--- src/rtl/shift_out_reg.sv ---
// Parallel-in / serial-out unload register: accepts a word over a valid/ready
// handshake and drains it one bit per shift strobe, MSB- or LSB-first.
module shift_out_reg #(
  parameter int WIDTH     = 16,
  parameter bit LSB_FIRST = 1'b0
) (
  input  logic                     clk,
  input  logic                     rstn,
  input  logic [WIDTH-1:0]         in_data,
  input  logic                     in_valid,
  output logic                     in_ready,
  input  logic                     shift_en,
  input  logic                     abort,
  output logic                     ser_out,
  output logic                     ser_valid,
  output logic [$clog2(WIDTH)-1:0] bit_idx,
  output logic                     done
);

  localparam int CW = $clog2(WIDTH);
  localparam logic [CW-1:0] LAST_IDX = CW'(WIDTH - 1);

  typedef enum logic {IDLE, SHIFT} state_t;

  state_t           r_state;
  logic [WIDTH-1:0] r_shreg;
  logic [CW-1:0]    r_count;
  logic             r_done;

  logic             w_last;
  logic             w_load;
  logic [WIDTH-1:0] w_shifted;

  // Last bit is consumed this cycle; this is also the back-to-back reload slot.
  assign w_last    = (r_state == SHIFT) && shift_en && (r_count == '0);
  assign in_ready  = (r_state == IDLE) || w_last;
  assign w_load    = in_valid && in_ready;
  assign w_shifted = LSB_FIRST ? {1'b0, r_shreg[WIDTH-1:1]}
                               : {r_shreg[WIDTH-2:0], 1'b0};

  // NOTE: all state uses non-blocking assignments so every flop samples
  // pre-edge values regardless of statement order.
  always_ff @(posedge clk or negedge rstn) begin
    if (!rstn) begin
      r_state <= IDLE;
      r_shreg <= '0;
      r_count <= '0;
      r_done  <= 1'b0;
    end else if (abort) begin
      r_state <= IDLE;
      r_shreg <= '0;
      r_count <= '0;
      r_done  <= 1'b0;
    end else begin
      r_done <= w_last;
      if (w_load) begin
        r_state <= SHIFT;
        r_shreg <= in_data;
        r_count <= LAST_IDX;
      end else if (w_last) begin
        // The final shift leaves the register all-zero, so ser_out idles low.
        r_state <= IDLE;
        r_shreg <= w_shifted;
        r_count <= '0;
      end else if ((r_state == SHIFT) && shift_en) begin
        r_shreg <= w_shifted;
        r_count <= r_count - 1'b1;
      end
    end
  end

  assign ser_out   = LSB_FIRST ? r_shreg[0] : r_shreg[WIDTH-1];
  assign ser_valid = (r_state == SHIFT);
  assign bit_idx   = r_count;
  assign done      = r_done;

endmodule

--- config.mk ---
export PLATFORM = ihp-sg13g2
export DESIGN_NAME = shift_out_reg
export DESIGN_NICKNAME = d
export VERILOG_FILES = /design/src/rtl/shift_out_reg.sv
export SDC_FILE = /design/constraint.sdc
export NUM_CORES = 1
export LEC_CHECK = 0
export BUFFER_PORTS_ARGS = -buffer_cell sg13g2_buf_2
export CAP_MARGIN = 40
export CORE_MARGIN = 18
export CORE_UTILIZATION = 55
export DETAILED_ROUTE_END_ITERATION = 7
export PLACE_DENSITY = 0.81
export SYNTH_ARGS = -nofsm -noshare
export SYNTH_HDL_FRONTEND = slang
export SYNTH_SLANG_ARGS = --single-unit
--- constraint.sdc ---
create_clock -name clk -period 1 [get_ports clk]
set_input_delay 0 -clock clk [delete_from_list [all_inputs] [get_ports clk]]
set_output_delay 0 -clock clk [all_outputs]
set_load 0.05 [all_outputs]
==> impl_metrics.yaml, run 1 <==
die:
  initial_utilization_pct: 57.11
  io-pin-count: 29
  die_w_um: 102.2
  nWellTaps: 0
  die-area_um2: 10450
  num_rows: 17
  fp.dieH_um: 102.2
  core_area_um2: 4226
drt:
  route.metal4.wl_um: 287
  drt-metal2-wl_um: 2904
  drc: 0
  wl_um: 5136
  routed-wl-metal3_um: 1944
  first_pass_iters: 4
  routed-via-count: 1256
  drt_iter0_drc: 53
  drtAntennaViolNets: 0
  avgViaCountPerCell: 6.249
  wl_per_cell_um: 25.55
worst_setup_path:
  worstSetupPathType: "reg2reg"
  path_cells: "nor2_2 > and4_2 > buf_8 > nor3_1 > nor3_1"
  r2r_slack_ps: 50
  crit_required_ps: 1060
  cp_slowest_stage_delay_ps: 250
  crit_top_cell: "nor3_1"
  ff2ff_path_depth: 5
  crit_path_end_kind: "flip-flop"
  r2r_start: "bit_idx[1]"
  path_max_fanout: 8
  critical-path-top-delay-family: "simple AND/OR/NAND/NOR gates"
  critPathBufInv: 1
  worst_path_max_delay_cell: "and4_2"
  cp.arrival_ps: 1000
  worstSetupStartpointType: "flip-flop"
  rr_endpoint: "r_shreg[13]"
yosys:
  synth-simple-area-share_pct: 24.66
  synth_compound_area_share_pct: 10.08
  synthCells: 130
  synth_comb_area_leader: "simple AND/OR/NAND/NOR gates"
  synth_top_area_cell: "dfrbpq_1"
  ys_seq_elements: 22
  synth_top_area_share_pct: 44.66
  syn_nets: 151
  synthMuxAreaShare_pct: 11.28
  synth_area_leaders: "dfrbpq_1 (45%), mux2_1 (11%), nor3_2 (9.5%), a21oi_1 (7.5%), nor3_1 (7.5%)"
  synthXorXnorAreaFrac_pct: 0
  syn_area_um2: 2413
  ys.warnings.count: 1
  seq_area_frac_synth_pct: 44.66
  avgSynthCellArea_um2: 18.56
  synth_cell_type_count: 24
cells_and_area:
  final_util_pct: 73.77
  syn2layout_area_growth_pct: 29.17
  drive_gt1_share_pct: 35.82
  n_antenna_cell: 0
  instances_no_fill: 201
  nets: 222
power_and_ir_drop:
  p_leak_nw: 95.26
  power_density_nw_per_um2: 662.4
  peakVddDrop_mv: 5.133
cts:
  path_clk_slew_ps: 80
  h-tree-depth: 2
  numCtsBuffers: 5
  cts_sinks: 22
  cts_tree: "done"
  clockRootBuffer: "buf_2"
  clock_path_buffers: 2
  clk_latency_ps: 200
status:
  status: "finished, final reports clean"
sta:
  finClkSkew_ps: 14.40
  fin_crit_sh_pct: 94.70
  clock.fmax_mhz: 1056
  finalHoldViolations: 0
  setup_viol: 0
  finalSetupTns_ps: 0
  relSlewSlack_pct: 90.08
  drv_fanout: 0
  worstMarginPinSlew_ps: 248.6
  period_needed_ps: 947.0
  slew_violations: 0
placed_design:
  placedCellCount: 167
  hpwl_um: 3460
  port_buffers: 28
  place_congestion: 0.4953
global_routing:
  grt_first_pass_wirelength_um: 7804
  antenna_found_initial: 0
  grt_usage_pct: 6.750
  grt_pass1_vias: 1214
  gr-total-overflow: 0
  grt_max_degree: 9
job:
  cap_viol_max_count: 0
min_path:
  hp-class: "in2async"
==> cells by family after synthesis <==
family                 Yosys count
buffers and inverters           15
multiplexers                    15
flip-flops                      22
AND/OR/NAND/NOR                 53
AO/OA/AOI/OAI                   25
==> worst register-to-register path, stage delays in order (launching register included) <==
cell and delay (ps):
dfrbpq_2 220, nor2_2 100, and4_2 250, buf_8 110, nor3_1 40, nor3_1 90
==> Yosys cell counts <==
cell type and n:
nand3_1 1, and2_1 1, buf_16 1, nor2_1 3, nand4_1 1, nor3_2 14
nor2_2 4, and3_1 1, inv_1 5, o21ai_1 2, nor4_1 2, nor2b_1 1
buf_8 4, nand2_2 1, and4_1 1, a21oi_1 20, a21oi_2 1, mux2_1 15
a221oi_1 2, nor3_1 20, buf_1 2, dfrbpq_1 22, buf_4 3, nand2_1 3
==> area by class of cell <==
| type | count | area, µm² |
|---|---|---|
| Sequential cell | 22 | 1087 |
| Fill cell | 178 | 1109 |
| Clock inverter | 2 | 10.89 |
| Inverter | 5 | 27.22 |
| Multi-Input combinational cell | 93 | 1139 |
| Clock buffer | 5 | 45.36 |
| Timing Repair Buffer | 74 | 807.4 |
==> what timing repair did <==
item,in CTS,in global routing
hold buffers,16,1
gates resized for setup,1,14
setup endpoints to repair,5,13
pin swaps,1,5
setup buffers,1,9
endpoints found under the hold margin,15,1
==> registers in the layout, indices dropped and copies added (netlist names) <==
register / cells
ser_valid: 1
bit_idx: 4
r_shreg: 16
done: 1
==> layer usage <==
| metal | up-vias | GRT usage (%) | share of wire [%] |
|---|---|---|---|
| Metal1 | 627 | - | - |
| Metal2 | 575 | 19.65 | 57 |
| Metal3 | 54 | 8.633 | 38 |
| Metal4 | 0 | 0.3268 | 5.6 |
| Metal5 | - | 0 | 0 |
==> how the worst max path moves through the flow <==
stage	endpoint	from	cells past startpoint	slack, ps
2_1_floorplan	r_shreg[0]	bit_idx[3]	6	30
3_3_place_gp	r_shreg[5]	bit_idx[2]	5	60
3_5_place_dp	r_shreg[12]	bit_idx[2]	5	-2
4_1_cts	r_shreg[12]	bit_idx[2]	5	2
5_1_grt	r_shreg[12]	bit_idx[1]	5	-20
6_report	r_shreg[13]	bit_idx[1]	5	50
==> through the flow <==
| stage | power, mW | instance area [µm²] | setup slack (ps) | hold WS [ps] |
|---|---|---|---|---|
| final | 2.065 | 3117 | 52.97 | 35.75 |
| after global routing | 2.135 | 3117 | -21.16 | 28.95 |
| after floorplan | 1.603 | 2424 | 25.08 | 58.72 |
| after global placement | 1.681 | 2629 | 62.85 | 169.7 |
| after CTS | 2.020 | 2961 | 2.239 | 1.670 |
| after detailed placement | 1.697 | 2629 | -2.368 | 173.4 |
==> layout by cell type, fill, tap and decap left out, types with 4 or more instances in the layout <==
cell and count:
dfrbpq_2 5, a21oi_1 17, inv_1 7, dfrbpq_1 17, a21oi_2 4, mux2_1 15, nor3_2 15, nor3_1 19
buf_1 21, nor2_2 4, buf_2 35, buf_4 4, dlygate4sd3_1 17
==> where the power goes <==
| part | switching, mW | total, mW | internal [mW] |
|---|---|---|---|
| logic | 0.231 | 0.445 | 0.214 |
| registers | 0.0353 | 1.32 | 1.28 |
| clock network | 0.196 | 0.303 | 0.106 |
| total | 0.462 | 2.06 | 1.60 |
Power figures use the tool's default switching activity.
==> run 2: changes to the inputs <==
--- a/config.mk
+++ b/config.mk
@@ -9,8 +9,10 @@
 export CAP_MARGIN = 40
 export CORE_MARGIN = 18
 export CORE_UTILIZATION = 55
+export CTS_CLUSTER_SIZE = 4
 export DETAILED_ROUTE_END_ITERATION = 7
-export PLACE_DENSITY = 0.81
+export PLACE_DENSITY = 0.82
+export REMOVE_ABC_BUFFERS = 1
 export SYNTH_ARGS = -nofsm -noshare
 export SYNTH_HDL_FRONTEND = slang
 export SYNTH_SLANG_ARGS = --single-unit
==> run 2 against run 1 <==
Against the previous run:
- first-iteration DRC count rose by 150%
- setup slack got worse by 35 ps
- critical endpoint is now bit_idx[1]
- flip-flop and latch count did not move
- clock-buffer cell count did not move
- total power fell by 0.76%
- final cell count fell by 2.0%
- utilization fell by 0.90 points
- global-route usage fell by 0.079 points
- fmax fell by 3.6%
==> impl_metrics.yaml, run 2 (synthesis results as in run 1) <==
status:
  status: "finished, final reports clean"
global_routing:
  gr-total-overflow: 0
  grt_first_pass_wirelength_um: 7632
  grt_usage_pct: 6.671
  grt_max_degree: 9
  grt_pass1_vias: 1270
  antenna_found_initial: 0
cts:
  cts_tree: "done"
  clk_latency_ps: 200
  clockRootBuffer: "buf_2"
  path_clk_slew_ps: 70
  clock_path_buffers: 2
  cts_sinks: 22
  numCtsBuffers: 5
  h-tree-depth: 2
min_path:
  whs_path_depth: 3
  whs_endpoint: "done"
  hp-class: "in2reg"
  holdCritStartpoint: "shift_en"
die:
  core_area_um2: 4226
  initial_utilization_pct: 57.11
  fp.dieH_um: 102.2
  io-pin-count: 29
  die_w_um: 102.2
  nWellTaps: 0
  num_rows: 17
  die-area_um2: 10450
worst_setup_path:
  worst_path_max_delay_cell: "dfrbpq_2"
  path_max_fanout: 7
  crit_required_ps: 1090
  ff2ff_path_depth: 5
  rr_endpoint: "bit_idx[1]"
  critical-path-top-delay-family: "simple AND/OR/NAND/NOR gates"
  worstSetupPathType: "reg2reg"
  cp_slowest_stage_delay_ps: 240
  r2r_start: "ser_valid"
  critPathBufInv: 1
  crit_path_end_kind: "flip-flop"
  path_cells: "nand2_1 > buf_1 > o21ai_1 > nor2b_1 > a21oi_1"
  cp.arrival_ps: 1070
  worstSetupStartpointType: "flip-flop"
  r2r_slack_ps: 20
cells_and_area:
  multi_input_area_um2: 1158
  nets: 218
  n_antenna_cell: 0
  regMostFlops: "r_shreg"
  final_common_cell: "buf_2"
  fin_area_um2: 3079
  instances_no_fill: 197
  final_cell_mix: "buf_2 (38), nor3_1 (20), dfrbpq_1 (18)"
  fillCellCount: 184
  ff_latch_area_um2: 1085
  drive_gt1_share_pct: 37.06
  syn2layout_area_growth_pct: 27.59
  largest_register_ffs: 16
power_and_ir_drop:
  peakVddDrop_mv: 5.821
  clkPwrFrac_pct: 14.6
  pwr-share-comb_pct: 21.3
  intPower_mw: 1.594
  swShare_pct: 22.22
  p_leak_nw: 95.38
  power_density_nw_per_um2: 665.5
  pwr-share-seq_pct: 64.1
  p_sw_mw: 0.4553
drt:
  drc: 0
  drtAntennaViolNets: 0
  wl_um: 4856
  avgViaCountPerCell: 6.264
  wl_per_cell_um: 24.65
  routed-via-count: 1234
  first_pass_iters: 4
  drt_iter0_drc: 130
job:
  cap_viol_max_count: 0
sta:
  rsz0062_at_grt: "yes"
  fin_crit_sh_pct: 98.22
  worstMarginPinSlew_ps: 230.5
  drv_fanout: 0
  finClkSkew_ps: 6.047
  whs_ps: 29.24
  period_needed_ps: 982.2
  setup_viol: 0
  slew_violations: 0
  clock.fmax_mhz: 1018
  finalSetupTns_ps: 0
  finalHoldViolations: 0
  relSlewSlack_pct: 90.81
placed_design:
  placedCellCount: 168
  port_buffers: 28
  hpwl_um: 3400
  place_congestion: 0.4563
  place_area_um2: 2633
-- run 2: layout make-up --
| class | instances | share of cell area, % |
|---|---|---|
| clock buffers | 5 | 1.473 |
| repair buffers | 70 | 24.45 |
| inverters | 5 | 0.8839 |
| flip-flops and latches | 22 | 35.24 |
| clock inverters | 2 | 0.3536 |
| multi-input cells | 93 | 37.60 |
-- run 2: layer usage --
| layer | vias to the layer above | track usage (%) | routed length (µm) |
|---|---|---|---|
| Metal4 | 4 | 0 | 223 |
| Metal2 | 569 | 19.51 | 2843 |
| Metal1 | 621 | - | - |
| Metal3 | 40 | 8.702 | 1754 |
| Metal5 | - | 0 | 35 |
-- run 2: how the worst max path moves through the flow --
| stage | cells after the start | endpoint | start |
|---|---|---|---|
| floorplan | 4 | r_shreg[2] | ser_valid |
| global placement | 5 | r_shreg[12] | bit_idx[1] |
| detailed placement | 5 | r_shreg[7] | bit_idx[1] |
| CTS | 5 | r_shreg[7] | ser_valid |
| global route | 5 | bit_idx[1] | ser_valid |
| finish | 5 | bit_idx[1] | ser_valid |
-- run 2: worst reg2reg max path: stages, from the launching register on --
cell	delay, ps
dfrbpq_2	240
nand2_1	100
buf_1	170
o21ai_1	130
nor2b_1	150
a21oi_1	70
-- run 2: power by group through the flow --
stage	Clock [mW]	Sequential, mW	Combinational (mW)
after floorplan	0	1.36	0.192
after global placement	0	1.33	0.351
after detailed placement	0	1.33	0.361
after CTS	0.305	1.31	0.406
after global routing	0.336	1.32	0.474
final	0.299	1.31	0.436
-- run 2: timing repair --
action / in CTS / in global routing
setup buffers: 2 / 4
hold buffers: 17 / 0
setup endpoints to repair: 9 / 20
pin swaps: 1 / 4
endpoints found under the hold margin: 16 / 0
resized for setup: 2 / 18
-- run 2: through the flow --
| step | power, mW | util, % | setup WS (ps) |
|---|---|---|---|
| floorplan | 1.556 | - | -370.0 |
| global placement | 1.679 | 62.30 | 24.64 |
| detailed placement | 1.693 | 62.30 | -24.84 |
| CTS | 2.020 | 70.63 | 1.333 |
| global route | 2.128 | 72.86 | -87.41 |
| finish | 2.049 | 72.86 | 17.78 |
==> run 3: changes to the inputs <==
--- a/config.mk
+++ b/config.mk
@@ -7,11 +7,13 @@
 export LEC_CHECK = 0
 export BUFFER_PORTS_ARGS = -buffer_cell sg13g2_buf_2
 export CAP_MARGIN = 40
+export CELL_PAD_IN_SITES_DETAIL_PLACEMENT = 1
+export CELL_PAD_IN_SITES_GLOBAL_PLACEMENT = 2
 export CORE_MARGIN = 18
-export CORE_UTILIZATION = 55
+export CORE_UTILIZATION = 40
 export CTS_CLUSTER_SIZE = 4
 export DETAILED_ROUTE_END_ITERATION = 7
-export PLACE_DENSITY = 0.82
+export PLACE_DENSITY = 0.87
 export REMOVE_ABC_BUFFERS = 1
 export SYNTH_ARGS = -nofsm -noshare
 export SYNTH_HDL_FRONTEND = slang
==> constraint.sdc (replaced) <==
create_clock -name clk -period 1.27 [get_ports clk]
set_input_delay 0 -clock clk [delete_from_list [all_inputs] [get_ports clk]]
set_output_delay 0 -clock clk [all_outputs]
set_load 0.05 [all_outputs]
==> run 3 against run 2 <==
Against the previous run:
- final cell count decreased by 5.1%
- worst hold slack worse by 23 ps
- first-iteration DRC count is 28% lower
- register-to-register slack improved by 140 ps
- via count fell by 6.0%
- clock skew about the same
- critical path type unchanged
- largest cell class unchanged
- largest power group unchanged
==> impl_metrics.yaml, run 3 (synthesis results as in run 1) <==
drt:
  drc: 0
  first_pass_iters: 4
  wl_per_cell_um: 27.99
  wl_um: 5235
  avgViaCountPerCell: 6.203
  drtAntennaViolNets: 0
  drt_iter0_drc: 93
  routed-via-count: 1160
cells_and_area:
  drive_gt1_share_pct: 29.95
  syn2layout_area_growth_pct: 21.65
  largest_register_ffs: 16
  final_cell_mix: "buf_2 (31), dfrbpq_1 (22), a21oi_1 (20), nor3_1 (20), dlygate4sd3_1 (16)"
  final_common_cell: "buf_2"
  fin_area_um2: 2936
  n_antenna_cell: 0
  nets: 208
  regMostFlops: "r_shreg"
power_and_ir_drop:
  power_density_nw_per_um2: 569.7
  peakVddDrop_mv: 5.213
  p_leak_nw: 181.4
global_routing:
  grt_max_degree: 9
  grt_first_pass_wirelength_um: 8244
  gr-total-overflow: 0
  grt_pass1_vias: 1285
  antenna_found_initial: 0
  grtUsagemetal4_pct: 0
  grt_usage_pct: 5.921
  grtUsagemetal3_pct: 8.907
  use_metal2_pct: 15.59
  grt_busiest_layer: "Metal2"
die:
  fp.dieH_um: 113.7
  nWellTaps: 0
  io-pin-count: 29
  core_area_um2: 5842
  die_w_um: 113.7
  num_rows: 20
  initial_utilization_pct: 41.30
  die-area_um2: 12920
cts:
  clock_path_buffers: 2
  cts_resized: 0
  cts_sinks: 22
  numCtsBuffers: 5
  path_clk_slew_ps: 50
  h-tree-depth: 2
  cts_tree: "done"
  clockRootBuffer: "buf_4"
  clk_latency_ps: 200
min_path:
  hp-class: "in2reg"
worst_setup_path:
  worstSetupPathType: "reg2reg"
  path_max_fanout: 8
  worstSetupStartpointType: "flip-flop"
  cp.arrival_ps: 1170
  crit_required_ps: 1320
  crit_path_end_kind: "flip-flop"
sta:
  finClkSkew_ps: 6.309
  drv_fanout: 0
  slew_violations: 0
  worstMarginPinSlew_ps: 297.1
  period_needed_ps: 1114
  relSlewSlack_pct: 88.15
  whs_ps: 6.520
  fin_crit_sh_pct: 87.72
  setup_viol: 0
  clock.fmax_mhz: 897.6
  rsz0062_at_grt: "no"
  finalHoldViolations: 0
placed_design:
  port_buffers: 28
  place_congestion: 0.5027
  hpwl_um: 3911
  place_area_um2: 2591
job:
  cap_viol_max_count: 0
status:
  status: "finished, final reports clean"
run 3: layer usage:
| metal | wire, µm | vias up | share of wire [%] |
|---|---|---|---|
| Metal5 | 0 | - | 0 |
| Metal1 | - | 604 | - |
| Metal2 | 2959 | 547 | 57 |
| Metal4 | 28 | 0 | 0.53 |
| Metal3 | 2246 | 9 | 43 |
run 3: cell type report:
cell class / count / area [µm²]
Sequential cell: 22 / 1078
Multi-Input combinational cell: 93 / 1110
Fill cell: 401 / 2907
Inverter: 5 / 27.22
Clock buffer: 5 / 72.58
Clock inverter: 2 / 10.89
Timing Repair Buffer: 60 / 636.9
run 3: critical path, cell delays in order, from the launching register on:
cell and delay (ps):
dfrbpq_1 260, nand2_1 200, buf_2 190, mux2_1 160, nor3_1 40, nor3_1 110
run 3: final timing paths:
check                                 from          end  slack (ps)  cells after the start
worst min register to register  bit_idx[3]   bit_idx[3]         360                      2
min in group asynchronous             rstn   r_shreg[6]          60                      1
max in group asynchronous             rstn    ser_valid         940                      2
worst min-delay path            in_data[7]   r_shreg[7]           7                      3
worst max register to register   ser_valid  r_shreg[11]         160                      5
worst max-delay path             ser_valid  r_shreg[11]         160                      5
run 3: per-stage QoR:
| stage | instances | power (mW) | TNS [ps] | util (%) | setup slack [ps] |
|---|---|---|---|---|---|
| 2_1_floorplan | 120 | 1.225 | -1282 | - | -100.0 |
| 3_3_place_gp | 164 | 1.321 | 0 | 44.35 | 221.1 |
| 3_5_place_dp | 164 | 1.332 | 0 | 44.35 | 193.7 |
| 4_1_cts | 187 | 1.676 | 0 | 50.25 | 165.2 |
| 5_1_grt | 187 | 1.742 | 0 | 50.25 | 69.31 |
| 6_report | 187 | 1.673 | 0 | 50.25 | 155.9 |
run 3: what timing repair did:
item                                   4_1_cts  5_1_grt
setup buffers                                0        0
endpoints found under the hold margin       15        0
hold buffers                                16        0
run 3: power by group:
part,switching (mW),internal [mW]
Clock,0.169,0.150
Sequential,0.0298,1.01
Combinational,0.169,0.143
Total,0.368,1.30
